===== src/rtl/dmem_port_arbiter.sv =====
// dmem_port_arbiter
//   Lets the two issue lanes of the dual-issue MEM stage share one
//   single-ported data memory. If both lanes need the memory in the same
//   cycle, lane 1 goes first and the pipeline stalls for one cycle. Lane 2
//   goes in the next cycle. Lane 1 load data is held so that MEM/WB can
//   capture both results together.
//
// Ports
//   clk, reset                      clock (rising edge), sync active-high reset
//   memread_N/memwrite_N/addr_N/wdata_N   lane N request from EX/MEM (N=1,2)
//   mem_rdata                       async read data for mem_addr
//   mem_addr/mem_wdata/mem_re/mem_we      data memory port
//   stall                           freeze PC, IF/ID, ID/EX, EX/MEM
//   mem_done                        MEM/WB may capture this cycle
//   rdata_1/rdata_2                 per-lane load data (0 for non-loads)
//   conflict_cnt                    saturating count of conflict stalls
//
// state  | meaning
// IDLE   | serve whichever lane requests; on conflict issue lane 1 and stall
// SECOND | issue lane 2 of a conflicting pair, lane 1 data comes from hold1
module dmem_port_arbiter #(
  parameter int DW    = 8,
  parameter int CNT_W = 16
) (
  input  logic             clk,
  input  logic             reset,
  input  logic             memread_1,
  input  logic             memwrite_1,
  input  logic [DW-1:0]    addr_1,
  input  logic [DW-1:0]    wdata_1,
  input  logic             memread_2,
  input  logic             memwrite_2,
  input  logic [DW-1:0]    addr_2,
  input  logic [DW-1:0]    wdata_2,
  input  logic [DW-1:0]    mem_rdata,
  output logic [DW-1:0]    mem_addr,
  output logic [DW-1:0]    mem_wdata,
  output logic             mem_re,
  output logic             mem_we,
  output logic             stall,
  output logic             mem_done,
  output logic [DW-1:0]    rdata_1,
  output logic [DW-1:0]    rdata_2,
  output logic [CNT_W-1:0] conflict_cnt
);

  typedef enum logic {IDLE = 1'b0, SECOND = 1'b1} state_t;

  state_t        state, state_nxt;
  logic [DW-1:0] hold1;
  logic          req1, req2, ld1, ld2, conflict;

  // A request with both read and write set counts as a store.
  assign req1     = memread_1 | memwrite_1;
  assign req2     = memread_2 | memwrite_2;
  assign ld1      = memread_1 & ~memwrite_1;
  assign ld2      = memread_2 & ~memwrite_2;
  assign conflict = (state == IDLE) && req1 && req2;

  always_ff @(posedge clk) begin
    if (reset) state <= IDLE;
    else       state <= state_nxt;
  end

  always_ff @(posedge clk) begin
    if (reset) begin
      hold1        <= '0;
      conflict_cnt <= '0;
    end else if (conflict) begin
      hold1 <= ld1 ? mem_rdata : '0;
      if (conflict_cnt != {CNT_W{1'b1}})
        conflict_cnt <= conflict_cnt + 1'b1;
    end
  end

  always_comb begin
    state_nxt = state;
    case (state)
      IDLE:    if (conflict) state_nxt = SECOND;
      SECOND:  state_nxt = IDLE;
      default: state_nxt = IDLE;
    endcase
  end

  always_comb begin
    mem_addr  = '0;
    mem_wdata = '0;
    mem_re    = 1'b0;
    mem_we    = 1'b0;
    stall     = 1'b0;
    mem_done  = 1'b0;
    rdata_1   = '0;
    rdata_2   = '0;
    if (!reset) begin
      mem_done = 1'b1;
      case (state)
        IDLE: begin
          if (req1) begin
            // Lane 1 always goes first, whether or not lane 2 conflicts.
            mem_addr  = addr_1;
            mem_wdata = wdata_1;
            mem_re    = ld1;
            mem_we    = memwrite_1;
            if (req2) begin
              stall    = 1'b1;
              mem_done = 1'b0;
            end else begin
              rdata_1 = ld1 ? mem_rdata : '0;
            end
          end else if (req2) begin
            mem_addr  = addr_2;
            mem_wdata = wdata_2;
            mem_re    = ld2;
            mem_we    = memwrite_2;
            rdata_2   = ld2 ? mem_rdata : '0;
          end
        end
        SECOND: begin
          mem_addr  = addr_2;
          mem_wdata = wdata_2;
          mem_re    = ld2;
          mem_we    = memwrite_2;
          rdata_1   = hold1;
          rdata_2   = ld2 ? mem_rdata : '0;
        end
        default: mem_done = 1'b0;
      endcase
    end
  end

endmodule


===== config.mk =====
export PLATFORM = asap7
export DESIGN_NAME = dmem_port_arbiter
export DESIGN_NICKNAME = d
export VERILOG_FILES = /design/src/rtl/dmem_port_arbiter.sv
export SDC_FILE = /design/constraint.sdc
export NUM_CORES = 1
export LEC_CHECK = 0
export BUFFER_PORTS_ARGS = -buffer_cell BUFx4_ASAP7_75t_R
export CAP_MARGIN = 20
export CORE_MARGIN = 1.5
export CORE_UTILIZATION = 25
export CORNER = TC
export DETAILED_ROUTE_END_ITERATION = 10
export PLACE_DENSITY_LB_ADDON = 0.08
export SYNTH_ARGS = -nofsm -noshare
export SYNTH_HDL_FRONTEND = slang
export SYNTH_SLANG_ARGS = --single-unit

===== constraint.sdc =====
# times in ps, capacitances in fF
create_clock -name clk -period 310 [get_ports clk]
set_clock_uncertainty 10 [all_clocks]
set_input_delay 15.5 -clock clk [delete_from_list [all_inputs] [get_ports clk]]
set_output_delay 15.5 -clock clk [all_outputs]
set_load 2 [all_outputs]

===== asap7_excerpts/config.mk =====
# From asap7/config.mk (excerpt)
# A value set with ?= is a default, which the design's own settings replace.
export DONT_USE_CELLS          = *x1p*_ASAP7* *xp*_ASAP7*
export DONT_USE_CELLS          += SDF* ICG*
export IO_PLACER_H             ?= M4
export IO_PLACER_V             ?= M5
export PLACE_DENSITY ?= 0.60
export MIN_ROUTING_LAYER       ?= M2
export MIN_CLK_ROUTING_LAYER   ?= M4
export MAX_ROUTING_LAYER       ?= M7

===== asap7_excerpts/tech.lef =====
# From asap7/lef/asap7_tech_1x_201209.lef (excerpt)
LAYER M1
  TYPE ROUTING ;
  DIRECTION VERTICAL ;
  PITCH 0.036 ;
  WIDTH 0.018 ;
END M1
LAYER M2
  TYPE ROUTING ;
  DIRECTION HORIZONTAL ;
  WIDTH 0.018 ;
  PITCH 0.045 0.036 ;
END M2
LAYER M3
  TYPE ROUTING ;
  DIRECTION VERTICAL ;
  PITCH 0.036 ;
  WIDTH 0.018 ;
END M3
LAYER M4
  TYPE ROUTING ;
  DIRECTION HORIZONTAL ;
  PITCH 0.048 ;
  WIDTH 0.024 ;
END M4
LAYER M5
  TYPE ROUTING ;
  DIRECTION VERTICAL ;
  PITCH 0.048 ;
  WIDTH 0.024 ;
END M5
LAYER M6
  TYPE ROUTING ;
  DIRECTION HORIZONTAL ;
  PITCH 0.064 ;
  WIDTH 0.032 ;
END M6
LAYER M7
  TYPE ROUTING ;
  DIRECTION VERTICAL ;
  PITCH 0.064 ;
  WIDTH 0.032 ;
  TYPE ROUTING ;
  DIRECTION VERTICAL ;
END M7
# From asap7/lef/asap7sc7p5t_28_R_1x_220121a.lef (excerpt)
SITE asap7sc7p5t
  CLASS CORE ;
  SIZE 0.054 BY 0.270 ;
END asap7sc7p5t

===== asap7_excerpts/setRC.tcl =====
# From asap7/setRC.tcl (excerpt)
# Resistance in kohm and capacitance in fF, per um of wire. Final timing uses extracted values instead.
set_layer_rc -layer M2 -resistance 4.62311E-02 -capacitance 1.84542E-01
set_layer_rc -layer M3 -resistance 3.63251E-02 -capacitance 1.53955E-01
set_layer_rc -layer M4 -resistance 2.03083E-02 -capacitance 1.89434E-01
set_layer_rc -layer M5 -resistance 1.93005E-02 -capacitance 1.71593E-01
set_layer_rc -layer M6 -resistance 1.18619E-02 -capacitance 1.76146E-01
set_layer_rc -layer M7 -resistance 1.25311E-02 -capacitance 1.47030E-01
set_wire_rc -signal -resistance 3.23151E-02 -capacitance 1.73323E-01
set_wire_rc -clock -resistance 5.13971E-02 -capacitance 1.44549E-01

===== asap7_excerpts/cells.lib =====
/* Excerpt of the cell library that the flow read, with its values unchanged. Cells: for some kinds
   of gate, the type with the most instances after synthesis of the first run. It also covers part
   of the worst setup path after synthesis of the first run. Delay tables are given for some arcs of
   that path. Where several tables fit an arc's edges, the slowest sets its delay; tables that set
   no delay on this path are left out. All files have the units and conditions of the first.
   Everything else is left out. */
/* asap7/lib/NLDM/asap7sc7p5t_AO_RVT_TT_nldm_211120.lib.gz */
library (asap7sc7p5t_AO_RVT_TT_nldm_211120) {
  delay_model : table_lookup;
  capacitive_load_unit (1,ff);
  leakage_power_unit : "1pW";
  time_unit : "1ps";
  voltage_unit : "1V";
  nom_temperature : 25;
  nom_voltage : 0.7;
  operating_conditions (PVT_0P7V_25C) {
    process : 1;
    temperature : 25;
    voltage : 0.7;
  }
  cell (AO21x1_ASAP7_75t_R) {
    area : 0.08748;
    leakage_power () {
      value : 121.333;
    }
    pin (Y) {
      direction : output;
      function : "(A1 * A2) + (B)";
    }
    pin (A1) {
      direction : input;
      capacitance : 0.556025;
      rise_capacitance : 0.556025;
      fall_capacitance : 0.547479;
    }
    pin (A2) {
      direction : input;
      capacitance : 0.57002;
      rise_capacitance : 0.57002;
      fall_capacitance : 0.56961;
    }
    pin (B) {
      direction : input;
      capacitance : 0.570737;
      rise_capacitance : 0.56451;
      fall_capacitance : 0.570737;
    }
  }
}
/* asap7/lib/NLDM/asap7sc7p5t_INVBUF_RVT_TT_nldm_220122.lib.gz */
library (asap7sc7p5t_INVBUF_RVT_TT_nldm_211120) {
  lu_table_template (delay_template_7x7_x1) {
    variable_1 : input_net_transition;
    variable_2 : total_output_net_capacitance;
  }
  cell (BUFx6f_ASAP7_75t_R) {
    area : 0.1458;
    pin (Y) {
      direction : output;
      function : "A";
      timing () {
        related_pin : "A";
        timing_sense : positive_unate;
        timing_type : combinational;
        cell_fall (delay_template_7x7_x1) {
          index_1 ("5, 10, 20, 40, 80, 160, 320");
          index_2 ("2.88, 5.76, 11.52, 23.04, 46.08, 92.16, 184.32");
          values ( \
            "15.8558, 18.1043, 21.8641, 28.5753, 41.4033, 66.7055, 117.228", \
            "17.6858, 19.9362, 23.7036, 30.4251, 43.2495, 68.5685, 119.083", \
            "21.2604, 23.4789, 27.2467, 33.9522, 46.7578, 72.028, 122.543", \
            "27.2737, 29.6023, 33.501, 40.2615, 53.0502, 78.4474, 128.971", \
            "35.5785, 38.1133, 42.1747, 49.1103, 61.9839, 87.2891, 137.748", \
            "46.8189, 49.6562, 54.0969, 61.3466, 74.2953, 99.6163, 150.213", \
            "62.2754, 65.5446, 70.569, 78.3292, 91.6669, 116.761, 167" \
          );
        }
      }
    }
    pin (A) {
      direction : input;
      capacitance : 1.20287;
      rise_capacitance : 1.20169;
      fall_capacitance : 1.20287;
    }
  }
  cell (INVx1_ASAP7_75t_R) {
    area : 0.04374;
    leakage_power () {
      value : 51.1588;
    }
    pin (Y) {
      direction : output;
      function : "!A";
    }
    pin (A) {
      direction : input;
      capacitance : 0.619928;
      rise_capacitance : 0.619928;
      fall_capacitance : 0.619647;
    }
  }
}
/* asap7/lib/NLDM/asap7sc7p5t_OA_RVT_TT_nldm_211120.lib.gz */
library (asap7sc7p5t_OA_RVT_TT_nldm_211120) {
  lu_table_template (delay_template_7x7_x1) {
    variable_1 : input_net_transition;
    variable_2 : total_output_net_capacitance;
  }
  cell (OAI21x1_ASAP7_75t_R) {
    area : 0.11664;
    pin (Y) {
      direction : output;
      function : "(!A1 * !A2) + (!B)";
      timing () {
        related_pin : "B";
        timing_sense : negative_unate;
        timing_type : combinational;
        when : "(!A1 * A2)";
        cell_fall (delay_template_7x7_x1) {
          index_1 ("5, 10, 20, 40, 80, 160, 320");
          index_2 ("0.72, 1.44, 2.88, 5.76, 11.52, 23.04, 46.08");
          values ( \
            "8.22744, 10.3949, 14.5718, 22.8155, 39.2879, 71.8663, 137.19", \
            "9.81541, 11.8825, 16.1018, 24.424, 40.7615, 73.4679, 138.733", \
            "12.418, 15.0063, 19.373, 27.5656, 44.0847, 76.5652, 142.019", \
            "15.9785, 19.4435, 25.0625, 34.3845, 50.7779, 83.1818, 148.368", \
            "20.6534, 25.3402, 32.9824, 45.1841, 64.108, 96.8758, 162.109", \
            "26.772, 32.9743, 43.1117, 59.5788, 85.2036, 123.983, 189.428", \
            "34.6669, 42.8067, 56.4126, 78.2367, 112.787, 164.733, 242.815" \
          );
        }
      }
    }
    pin (A1) {
      direction : input;
      capacitance : 1.1124;
      rise_capacitance : 1.1124;
      fall_capacitance : 1.09705;
    }
    pin (A2) {
      direction : input;
      capacitance : 0.952497;
      rise_capacitance : 0.952497;
      fall_capacitance : 0.952422;
    }
    pin (B) {
      direction : input;
      capacitance : 1.25069;
      rise_capacitance : 1.24855;
      fall_capacitance : 1.25069;
    }
  }
}
/* asap7/lib/NLDM/asap7sc7p5t_SEQ_RVT_TT_nldm_220123.lib */
library (asap7sc7p5t_SEQ_RVT_TT_nldm_220123) {
  cell (DFFHQNx1_ASAP7_75t_R) {
    area : 0.2916;
    leakage_power () {
      value : 229.737;
    }
    pin (QN) {
      direction : output;
      function : "IQN";
    }
    pin (CLK) {
      direction : input;
      capacitance : 0.474736;
      rise_capacitance : 0.474467;
      fall_capacitance : 0.474736;
    }
    pin (D) {
      direction : input;
      capacitance : 0.558822;
      rise_capacitance : 0.558822;
      fall_capacitance : 0.555706;
    }
    ff (IQN,IQNN) {
      clocked_on : "CLK";
      next_state : "!D";
    }
  }
}
/* asap7/lib/NLDM/asap7sc7p5t_SIMPLE_RVT_TT_nldm_211120.lib.gz */
library (asap7sc7p5t_SIMPLE_RVT_TT_nldm_211120) {
  lu_table_template (delay_template_7x7_x1) {
    variable_1 : input_net_transition;
    variable_2 : total_output_net_capacitance;
  }
  cell (AND2x2_ASAP7_75t_R) {
    area : 0.08748;
    leakage_power () {
      value : 149.786;
    }
    pin (Y) {
      direction : output;
      function : "(A * B)";
    }
    pin (A) {
      direction : input;
      capacitance : 0.483326;
      rise_capacitance : 0.483326;
      fall_capacitance : 0.470103;
    }
    pin (B) {
      direction : input;
      capacitance : 0.526322;
      rise_capacitance : 0.526025;
      fall_capacitance : 0.526322;
    }
  }
  cell (OR2x2_ASAP7_75t_R) {
    area : 0.08748;
    pin (Y) {
      direction : output;
      function : "(A) + (B)";
      timing () {
        related_pin : "A";
        timing_sense : positive_unate;
        timing_type : combinational;
        cell_fall (delay_template_7x7_x1) {
          index_1 ("5, 10, 20, 40, 80, 160, 320");
          index_2 ("1.44, 2.88, 5.76, 11.52, 23.04, 46.08, 92.16");
          values ( \
            "23.2918, 26.7255, 32.4017, 42.4112, 61.4513, 99.0137, 173.956", \
            "24.6665, 28.09, 33.7801, 43.8243, 62.8844, 100.444, 175.38", \
            "27.2694, 30.695, 36.3814, 46.4346, 65.4767, 103.042, 177.969", \
            "31.9169, 35.3714, 41.1203, 51.1075, 70.1353, 107.706, 182.579", \
            "38.7276, 42.3863, 48.3044, 58.5858, 77.6791, 115.239, 190.132", \
            "48.0485, 51.9842, 58.2556, 68.774, 88.0652, 125.72, 200.74", \
            "60.8858, 65.2665, 72.0401, 82.9915, 102.564, 140.017, 214.952" \
          );
        }
      }
    }
    pin (A) {
      direction : input;
      capacitance : 0.506717;
      rise_capacitance : 0.495458;
      fall_capacitance : 0.506717;
    }
    pin (B) {
      direction : input;
      capacitance : 0.520764;
      rise_capacitance : 0.520764;
      fall_capacitance : 0.519559;
    }
  }
}

# Word-level counts from Yosys, hierarchy flattened
# Cells that the tools add are included.
# word_totals
in_bits	46
reg_bits	25
word_cells	51
output_inout_bits	52
# classes
add_sub_neg	1
eq_ne	1
n_bitwise	7
reduce_logical	3
muxes	36
# ops
op	count
$mux 8	14
$pmux 8 s2	4
$add 16x1->16 const B	1
$ne 16x16->1 const B	1
$mux 1	15
$pmux 1 s2	3
$not 1->1	3
$and 1x1->1	2
$logic_and 1x1->1	2
$or 1x1->1	2
$reduce_and 2->1	1

# Logic depth before layout (Yosys ltp)
# Gate-level depths: netlist of the first run.
# depth
ltp_word	7
ltp_mapped	7
mapped_depth_nobuf	5

# Least setup slack after synthesis of the first run
# OpenSTA, ideal clock, no wires.
# synth_path
path_type	flip-flop to flip-flop
startpoint	reg state
endpoint	reg conflict_cnt[15]
path_buffers	2
period_less_slack_ps	289.1
stages_incl_launch_ff	8
setup_time_ps	21.6
t_required_ps	278.4
arrival_ps	257.4
setup_slack_ps	20.9
cell_sequence	DFFHQNx1 -> BUFx6f -> OAI21x1 -> OR2x2 -> BUFx6f -> OR5x1 -> OR5x1 -> AOI21x1
# synth_between
elab_chain_cells	4
# synth_rtl
element	line_no	source
from (decl)	49	state_t state, state_nxt;
from (signal assigned)	62	else state <= state_nxt;
$not 1->1	-	
$logic_and 1x1->1 (2 in a row)	58	assign conflict = (state == IDLE) && req1 && req2;
$reduce_and 2->1 (no line)	-	
to (signal assigned)	72	conflict_cnt <= conflict_cnt + 1'b1;
to (decl)	44	output logic [CNT_W-1:0] conflict_cnt
# Every way passes these cells.
# A chain may end at the register's enable or synchronous reset.

# Final worst setup path of the first run
# layout_path
startpoint	reg state
endpoint	out mem_addr[2]
# layout_between
elab_chain_cells	3
# layout_rtl
element	line_no	source
$not 1->1	-	
$pmux 8 s2 *	96	case (state)
$mux 8 *	94	if (!reset) begin
to (decl)	36	output logic [DW-1:0] mem_addr,
# Mark *: on every way between the ends. The rest lies on a longest branch, timed or not.

# Use of the excerpt's cells after synthesis of the first run
# synth_cells_by_type
cell_type	count	area_um2
AND2x2	52	4.549
INVx1	28	1.225
DFFHQNx1	25	7.290
AO21x1	18	1.575
BUFx6f	3	0.437
OR2x2	3	0.262
OAI21x1	2	0.233
other types (19)	84	9.462
total	215	25.034

# Worst setup path after synthesis of the first run, arc by arc
# OpenSTA, ideal clock, no wires.
# synth_launch
path_type	flip-flop to flip-flop
launch_clock_arrival_ps	0.0
# synth_arcs
cell_type	pins	edges	in_slew_ps	output_load_fF	arc_delay_ps	out_arrival_ps
DFFHQNx1	CLK to QN	rise to rise	0.0	1.20	48.4	48.4
BUFx6f	A to Y	rise to rise	22.5	5.08	22.2	70.6
OAI21x1	B to Y	rise to fall	12.1	5.61	24.6	95.2
OR2x2	A to Y	fall to fall	39.4	1.20	31.2	126.5
BUFx6f	A to Y	fall to fall	11.0	4.75	19.5	146.0
OR5x1	B to Y	fall to fall	10.1	1.91	48.3	194.3
OR5x1	D to Y	fall to fall	24.9	0.96	50.2	244.5
AOI21x1	A2 to Y	fall to rise	18.1	0.56	12.9	257.4
# synth_path_end
arrival_ps	257.4
t_required_ps	278.4
setup_slack_ps	20.9

==> run summary, run 1 <==
Run status: complete, no violations
Leak pwr: 41.8 nW
Vias in the first global route: 2285
Min Tclk post-route: 297 ps
P&R area growth vs syn: 57.4%
Period Utilization, post-route: 0.960
Final net count: 388
DR WL/cell: 1.82 µm
Worst r2r src: conflict_cnt[2]
GR Util All Layers: 0.0537
Worst slew margin: 0.793
Filler cells: 511
HPWL after detailed placement: 602 µm
Dpl cells: 388
M3 wire length: 340 µm
Vias per std cell: 5.78
Pins over their slew limit: 0
Net Count, Synth: 261
Drt drc: 0
Max stage delay on crit path: 78 ps
Overflow after GRT: 0
Port Buf Inserts: 97
CP top delay family: flip-flops
Post-route ant nets: 0
Maximum vdd drop: 1430 µV
Ant. Diodes: 0
Area after DPL: 37.3 µm²
RSZ-0062 raised after global routing: yes
Post-route cell area: 39.4 µm²
1st-pass router iterations: 4
Yosys reg bits: 25
Rows: 36
Initial core utilization: 0.258
Worst setup SP type: flop
CP Cell Sequence: OA21x2, AND2x2, AO21x1, AND2x2, BUFx4
Critical Path Sink Type: output pin
Final core utilization: 0.406
Critical path buffer and inverter count: 1
R2r setup slk: 19 ps
Most frequent cells in the layout: 97 x BUFx4, 51 x AND2x2, 28 x INVx1, 24 x DFFHQNx1, 23 x BUFx2
IO Count: 98
Root buf cell: BUFx2
Core area: 97.1 µm²
Total CTS buffers: 3
Worst path slowest cell: DFFHQNx2
Peak Freq: 3360 MHz
Setup Slack @ Placement: 25.7 ps
R2R cell count: 5
Wl on M2: 314 µm
Worst EP required: 285 ps
Total of warnings raised by yosys: 1
Register Area: 7.30 µm²
Die Width: 13.0 µm
Pwr Total: 0.226 mW
CP Class: flop to output pin
DIE AREA: 169 µm²
Worst Hold Launch: mem_rdata[5]
Sequential cell area fraction in the yosys report: 0.291
WHS: 11.6 ps
CP Max Fanout: 16
Final hold vios: 0
Worst-Margin Slew: 66.1 ps
Setup WS post-layout: 12.5 ps
Worst-path clk slew: 44 ps
CTS tree: built
Commonest non-fill, non-tap cell in the layout: BUFx4
Worst hold stages: 4
Multi-input gate area: 15.8 µm²
Die height: 13.0 µm
Count of cell types in the netlist: 26
Routed WL: 752 µm
Placer congestion estimate: 0.506
Hold Crit Class: input port to flop
WL M4: 50 µm
Global-route wire length before repair: 1.16 mm
Syn_area_per_cell: 0.116 µm²
Clock latency on the worst-skew pair: 51 ps
RR Endpoint: conflict_cnt[11]
WHS Endpoint: hold1[5]
# setup viols final: 0
Worst Setup SP: state
Setup_tns: 0 ps
H-tree level count: 1
PwrDens: 5730 nW/µm²
Mapped cell area: 25.0 µm²
Clk sinks: 25
DRT iter0 DRCs: 29
Share of layout cells above drive strength 1: 0.598
Pin count of the biggest net entering global routing: 18
Final Instance Count excl. Fillers: 413
CP dominant cell by count: AND2x2
Arrival time of the worst setup path: 272 ps
Vias: 2386
Cells after synthesis: 215
CTS max path bufs: 2
Max-cap viol count: 0
logic make-up after synthesis:
family,count (synthesis),synth area share
and+or+nand+nor,100,0.366
buffers and inverters,37,0.0839
DFF,25,0.291
AOI/OAI and AO/OA,45,0.208
xor gates and xnor gates,8,0.0513
power by group:
group	total, mW	leakage [nW]	switching, mW	internal (mW)
clock network	0.0423	0.273	0.0291	0.0132
registers	0.0988	5.55	0.00132	0.0974
logic	0.0849	35.9	0.0339	0.0510
worst max path at each step:
stage | to | depth (start not counted)
after floorplan | conflict_cnt[15] | 7
after global placement | conflict_cnt[11] | 5
after global routing | mem_addr[3] | 6
after CTS | mem_wdata[7] | 6
after detailed placement | conflict_cnt[11] | 5
final | mem_addr[2] | 5
final cells by class:
cell class	count	share of cell area
Inverter	28	0.0311
Clock buffer	4	0.00740
Multi-Input combinational cell	153	0.400
Sequential cell	25	0.185
Tap cell	72	0.0533
Timing Repair Buffer	131	0.323
cells in the mapped netlist (all sizes together):
| cell | count | area share |
|---|---|---|
| AOI21 | 2 | 0.0093 |
| AND4 | 3 | 0.012 |
| OAI21 | 2 | 0.0093 |
| DFFHQN | 25 | 0.29 |
| XNOR2 | 8 | 0.051 |
| OR4 | 9 | 0.037 |
| NOR3 | 2 | 0.013 |
| AND2 | 52 | 0.18 |
| OR3 | 5 | 0.017 |
| AO32 | 8 | 0.037 |
| AO21 | 18 | 0.063 |
| NAND2 | 4 | 0.014 |
| AOI211 | 2 | 0.014 |
| AOI22 | 8 | 0.047 |
| AND5 | 1 | 0.0047 |
| INV | 28 | 0.049 |
| BUF | 9 | 0.035 |
| OA221 | 1 | 0.0093 |
| AO22 | 2 | 0.010 |
| NOR2 | 13 | 0.045 |
| OA21 | 1 | 0.0041 |
| AND3 | 6 | 0.021 |
| OR2 | 3 | 0.010 |
| OR5 | 2 | 0.0093 |
| OA211 | 1 | 0.0047 |
tightest hold or removal path: stages:
cell and delay, ps:
BUFx2 15, BUFx4 25, BUFx2 19, AO32x1 18
layer usage:
layer,up-vias,part of all wire,GRT usage
M1,981,-,-
M2,1224,0.42,0.120
M3,126,0.45,0.104
M4,55,0.066,0.0174
M5,0,0.064,0.0206
M6,0,0,0
M7,-,0,0
flip-flops by register name (all words and copies together) (netlist names):
register and count:
state 1, hold1 8, conflict_cnt 16
timing repair:
item	4_1_cts	5_1_grt
resized for setup	4	2
setup buffers	1	1
gates cloned	0	0
pin swaps	1	1
endpoints found under the setup margin	16	32
endpoints found under the hold margin	12	0
hold buffers	19	0
Note: power is estimated with default switching activity, not from simulation.
==> run 2: changes to the inputs <==
--- a/config.mk
+++ b/config.mk
@@ -5,10 +5,11 @@
 export SDC_FILE = /design/constraint.sdc
 export NUM_CORES = 1
 export LEC_CHECK = 0
+export ABC_AREA = 1
 export BUFFER_PORTS_ARGS = -buffer_cell BUFx4_ASAP7_75t_R
 export CAP_MARGIN = 20
-export CORE_MARGIN = 1.5
-export CORE_UTILIZATION = 25
+export CORE_MARGIN = 0.75
+export CORE_UTILIZATION = 30
 export CORNER = TC
 export DETAILED_ROUTE_END_ITERATION = 10
 export PLACE_DENSITY_LB_ADDON = 0.08
==> run 2 against run 1 <==
Net effect:
- sequential power about the same
- critical path depth increased by 1
- power increased by 3.6%
- fmax decreased by 0.26%
- die area decreased by 21%
- count of clock-buffer cells in the layout unchanged
- via count increased by 18%
- critical endpoint is now mem_wdata[6]
- largest power group unchanged
- highest routed layer unchanged
==> run summary, run 2 <==
Syn_area_per_cell: 0.109 µm²
RSZ-0062 raised after global routing: no
# setup viols final: 0
Worst EP required: 285 ps
Total CTS buffers: 3
Simple-Gate Fraction of Synth Area: 0.342
Worst setup SP type: flop
DRT iter0 DRCs: 66
Vias: 2817
WHS: 12.9 ps
Maximum vdd drop: 1910 µV
Overflow after GRT: 0
Max stage delay on crit path: 64 ps
Xor and xnor area share after synthesis: 0.0159
Share of layout cells above drive strength 1: 0.494
Core area: 97.1 µm²
Port Buf Inserts: 97
P&R area growth vs syn: 45.7%
Run status: complete, no violations
Hold Crit Class: input port to flop
Post-route cell area: 44.0 µm²
Peak Freq: 3350 MHz
Most flop-heavy register: conflict_cnt
Complex-gate fraction of the synthesized area: 0.309
Count of cell types in the netlist: 23
Clk sinks: 25
Main synth FF type: DFFHQNx1
Synth area leader: DFFHQNx1
Yosys reg bits: 25
Vias in the first global route: 2667
Largest family of logic cells by synthesized area: simple AND/OR/NAND/NOR gates
Final hold vios: 0
DIE AREA: 133 µm²
Max-cap viol count: 0
Top post-synthesis cells by count: 35 x NOR2x1, 33 x INVx1, 32 x AND2x2, 29 x NAND2x1, 25 x DFFHQNx1
Top post-synthesis cells by area: DFFHQNx1 24%, NOR2x1 10%, AND2x2 9.3%
CTS tree: built
Final net count: 442
Area after DPL: 42.0 µm²
Max reg flops: 16
Pins over their slew limit: 0
Synth top area share: 0.241
Arrival time of the worst setup path: 273 ps
CTS max path bufs: 2
Critical path buffer and inverter count: 3
DR WL/cell: 1.70 µm
Top-count cell post-synth: NOR2x1
Leak pwr: 43.8 nW
Post-route ant nets: 0
Worst-path clk slew: 43 ps
Setup_tns: 0 ps
R2r setup slk: 31 ps
Period Utilization, post-route: 0.962
CP Class: flop to output pin
Most frequent cells in the layout: 97 x BUFx4, 35 x NOR2x1, 33 x INVx1, 31 x AND2x2, 29 x NAND2x1
Net Count, Synth: 323
CP top delay family: buffers and inverters
Post-synth ARST share: 0
IO Count: 98
GR Util All Layers: 0.0719
Commonest non-fill, non-tap cell in the layout: BUFx4
Initial core utilization: 0.311
H-tree level count: 1
Worst-Margin Slew: 89.9 ps
Min Tclk post-route: 298 ps
Mapped cell area: 30.2 µm²
PwrDens: 5320 nW/µm²
Vias per std cell: 6.03
Die height: 11.5 µm
CP Max Fanout: 24
Largest registers: conflict_cnt: 16 flops, hold1: 8 flops, state: 1 flops
Die Width: 11.5 µm
Pwr Total: 0.234 mW
Placer congestion estimate: 0.529
Rows: 36
HPWL after detailed placement: 597 µm
Drt drc: 0
Clock latency on the worst-skew pair: 53 ps
CP dominant cell by count: BUFx3
Final core utilization: 0.453
Routed WL: 792 µm
Adder-cell share of the synthesized area: 0
Total of warnings raised by yosys: 1
Sequential cell area fraction in the yosys report: 0.241
Ant. Diodes: 0
Pin count of the biggest net entering global routing: 25
Critical Path Sink Type: output pin
Global-route wire length before repair: 1.27 mm
Cells after synthesis: 277
Root buf cell: BUFx2
Worst path slowest cell: DFFHQNx1
CP Cell Sequence: BUFx3, OAI21x1, BUFx3, AO21x1, AND2x2, BUFx4
Worst slew margin: 0.719
1st-pass router iterations: 4
-- run 2: cell count changes after synthesis, sizes merged, moves of 9 or more --
cell | before | now
NAND2 | 4 | 30
NOR2 | 13 | 38
AND2 | 52 | 32
AOI21 | 2 | 20
OA211 | 1 | 16
OR4 | 9 | 0
-- run 2: report_power, final --
part | switching (mW) | internal (mW) | leakage [nW]
clock | 0.0308 | 0.0132 | 0.273
sequential | 0.00162 | 0.0973 | 5.50
combinational | 0.0401 | 0.0510 | 38.0
-- run 2: through the flow --
step                      setup WS (ps)  instances
after floorplan                    43.4        277
after global placement             35.1        442
after detailed placement           32.0        442
after CTS                          2.99        467
after global routing               1.06        467
final                              11.7        467
-- run 2: path summary, 6_finish.rpt --
check / startpoint / end / cells after the start
setup / recovery: state / mem_wdata[6] / 6
setup reg to reg: conflict_cnt[0] / conflict_cnt[7] / 7
hold reg to reg: conflict_cnt[15] / conflict_cnt[15] / 1
hold / removal: mem_rdata[5] / hold1[5] / 4
-- run 2: final cells by class --
type / instances / area [µm²]
timing repair buffer: 129 / 12.5
sequential: 25 / 7.29
fill: 560 / 53.1
clock buffer: 4 / 0.292
tap: 72 / 2.10
multi-input combinational: 201 / 20.2
inverter: 36 / 1.62
-- run 2: kinds of logic (layout without fill, tap and decap cells) --
| logic type | Yosys count | in the layout |
|---|---|---|
| AND/OR/NAND/NOR | 113 | 113 |
| AO/OA/AOI/OAI | 85 | 85 |
| buffers and inverters | 51 | 169 |
| flip-flops | 25 | 25 |
| XOR/XNOR | 3 | 3 |
-- run 2: per-layer routing --
metal | part of all wire | global-route usage | wire length, µm | vias up
M1 | - | - | - | 1162
M7 | 0 | 0 | 0 | -
M4 | 0.069 | 0.0179 | 55 | 53
M2 | 0.41 | 0.164 | 326 | 1450
M6 | 0 | 0 | 0 | 0
M5 | 0.053 | 0.0257 | 42 | 0
M3 | 0.46 | 0.142 | 368 | 152
-- run 2: worst register-to-register path: stages (launching register included) --
cell	delay, ps
DFFHQNx1	75
NOR2x2	26
NAND2x2	25
NOR2x2	28
NAND2x1	42
INVx2	22
OA21x2	28
NOR2x1	11
-- run 2: repair_timing --
item                                    4_1_cts  5_1_grt
pin swaps                                     1        0
setup buffers                                 2        0
endpoints found under the setup margin       16       16
endpoints found under the hold margin        20        0
hold buffers                                 19        0
gates resized for setup                       1        1
==> run 3: changes to the inputs <==
--- a/config.mk
+++ b/config.mk
@@ -5,7 +5,6 @@
 export SDC_FILE = /design/constraint.sdc
 export NUM_CORES = 1
 export LEC_CHECK = 0
-export ABC_AREA = 1
 export BUFFER_PORTS_ARGS = -buffer_cell BUFx4_ASAP7_75t_R
 export CAP_MARGIN = 20
 export CORE_MARGIN = 0.75
==> run 3 against run 2 <==
Net effect:
- clock power rose by 21%
- critical endpoint is now mem_addr[0]
- wire length down 17%
- sequential share of layout area is 1.9 points higher
- global-route usage decreased by 0.19 points
- register-to-register slack lost 9 ps
==> run summary, run 3 (synthesis gave the netlist of run 1 again) <==
Largest registers: conflict_cnt: 16 flops, hold1: 8 flops, state: 1 flops
Maximum vdd drop: 1720 µV
CTS tree: built
Most frequent cells in the layout: 97 x BUFx4, 51 x AND2x2, 28 x INVx1, 24 x DFFHQNx1, 21 x BUFx2
Worst r2r src: conflict_cnt[9]
Worst EP required: 285 ps
Die Width: 10.6 µm
Clock latency on the worst-skew pair: 51 ps
Hold Crit Class: input port to flop
Worst Hold Launch: mem_rdata[3]
Root buf cell: BUFx2
Post-route ant nets: 0
Pins over their slew limit: 0
Part of the power in registers: 0.416
Run status: complete, no violations
Min Tclk post-route: 297 ps
WHS: 10.4 ps
Filler cells: 461
Worst slew margin: 0.756
Core area: 81.3 µm²
R2r setup slk: 22 ps
Leak pwr: 42.3 nW
Commonest non-fill, non-tap cell in the layout: BUFx4
DRT iter0 DRCs: 50
Share of layout cells above drive strength 1: 0.599
Clk pwr share: 0.224
Drt drc: 0
P&R area growth vs syn: 57.9%
Vias in the first global route: 2244
Multi-input gate area: 15.9 µm²
Critical Path Sink Type: output pin
Max-cap viol count: 0
Overflow after GRT: 0
Vias per std cell: 5.81
Arrival time of the worst setup path: 271 ps
Most flop-heavy register: conflict_cnt
IO Count: 98
H-tree level count: 1
CP Class: flop to output pin
HPWL after detailed placement: 511 µm
Vias: 2372
# setup viols final: 0
WHS Endpoint: hold1[3]
Final hold vios: 0
Total CTS buffers: 3
Register Area: 7.30 µm²
1st-pass router iterations: 3
Port Buf Inserts: 97
Die height: 10.6 µm
Final core utilization: 0.486
Global-route wire length before repair: 1.04 mm
PwrDens: 6010 nW/µm²
Period Utilization, post-route: 0.957
Rows: 33
Final net count: 389
Pwr Total: 0.238 mW
Pin count of the biggest net entering global routing: 18
RR Endpoint: conflict_cnt[1]
Worst hold stages: 4
Max reg flops: 16
Clk sinks: 25
Switch Pwr: 0.0649 mW
Ant. Diodes: 0
Peak Freq: 3370 MHz
CP Max Fanout: 8
Placer congestion estimate: 0.546
Worst-Margin Slew: 78.0 ps
R2R cell count: 5
DR WL/cell: 1.61 µm
Routed WL: 658 µm
GR Util All Layers: 0.0700
CTS max path bufs: 2
Power Internal: 0.173 mW
Sw Ratio: 0.273
Comb power frac: 0.360
RSZ-0062 raised after global routing: no
Initial core utilization: 0.308
Worst-path clk slew: 45 ps
DIE AREA: 113 µm²
Worst setup SP type: flop
-- run 3: changes by cell type in the layout (fill, tap and decap cells not counted), moves of 4 or more --
| cell | previous run | this run |
|---|---|---|
| AND2x2 | 31 | 51 |
| AO32x1 | 16 | 8 |
| AOI21x1 | 20 | 2 |
| AOI22x1 | 1 | 8 |
| INVx1 | 33 | 28 |
| NAND2x1 | 29 | 4 |
| NOR2x1 | 35 | 12 |
| OA211x2 | 16 | 1 |
| OAI21x1 | 9 | 2 |
| OR3x1 | 1 | 5 |
| OR4x1 | 0 | 9 |
| XNOR2x2 | 0 | 8 |
-- run 3: worst max-delay path by stage --
stage,start,end,slack [ps],cells after the start
final,state,mem_addr[0],13,6
after global routing,state,mem_wdata[4],0.9,6
after CTS,state,mem_addr[5],-2,6
after detailed placement,conflict_cnt[5],conflict_cnt[11],25,5
after global placement,conflict_cnt[5],conflict_cnt[11],25,5
after floorplan,state,conflict_cnt[15],21,7
-- run 3: power by group through the flow --
stage          logic, mW  clock network (mW)  registers, mW
2_1_floorplan     0.0453                   0          0.103
3_3_place_gp      0.0777                   0          0.103
3_5_place_dp      0.0779                   0          0.103
4_1_cts           0.0836              0.0542         0.0987
5_1_grt           0.0897              0.0569         0.0989
6_report          0.0856              0.0532         0.0988
-- run 3: stage by stage --
stage	worst slack [ps]	cells	instance area (µm²)	TNS (ps)
CTS	-2.08	405	39.1	-25.8
floorplan	20.9	215	25.0	0
global route	0.900	408	39.5	0
global placement	25.4	381	37.0	0
detailed placement	25.3	381	37.0	0
finish	13.4	408	39.5	0
-- run 3: critical path, cell delays in order, from the launching register on --
cell	delay (ps)
DFFHQNx2	77
BUFx6f	26
OA21x2	26
AND2x2	25
AO21x1	21
AND2x2	19
BUFx4	26
-- run 3: cell type report --
| cell class | instances | share of cell area |
|---|---|---|
| tap | 66 | 0.0487 |
| multi-input combinational | 154 | 0.402 |
| inverter | 28 | 0.0310 |
| sequential | 25 | 0.185 |
| clock buffer | 4 | 0.0107 |
| timing repair buffer | 131 | 0.323 |
-- run 3: timing repair --
item,4_1_cts,5_1_grt
endpoints found under the hold margin,12,0
setup endpoints to repair,8,32
hold buffers,18,0
gates cloned,0,1
setup buffers,2,2
resized for setup,3,5
pin swaps,0,1
-- run 3: per-layer routing --
metal  wire, µm  global-route usage  vias to the layer above
M1            -                   -                      985
M2          261               0.155                     1180
M3          280               0.128                      144
M4           59              0.0217                       63
M5           57              0.0387                        0
M6            0                   0                        0
M7            0                   0                        -
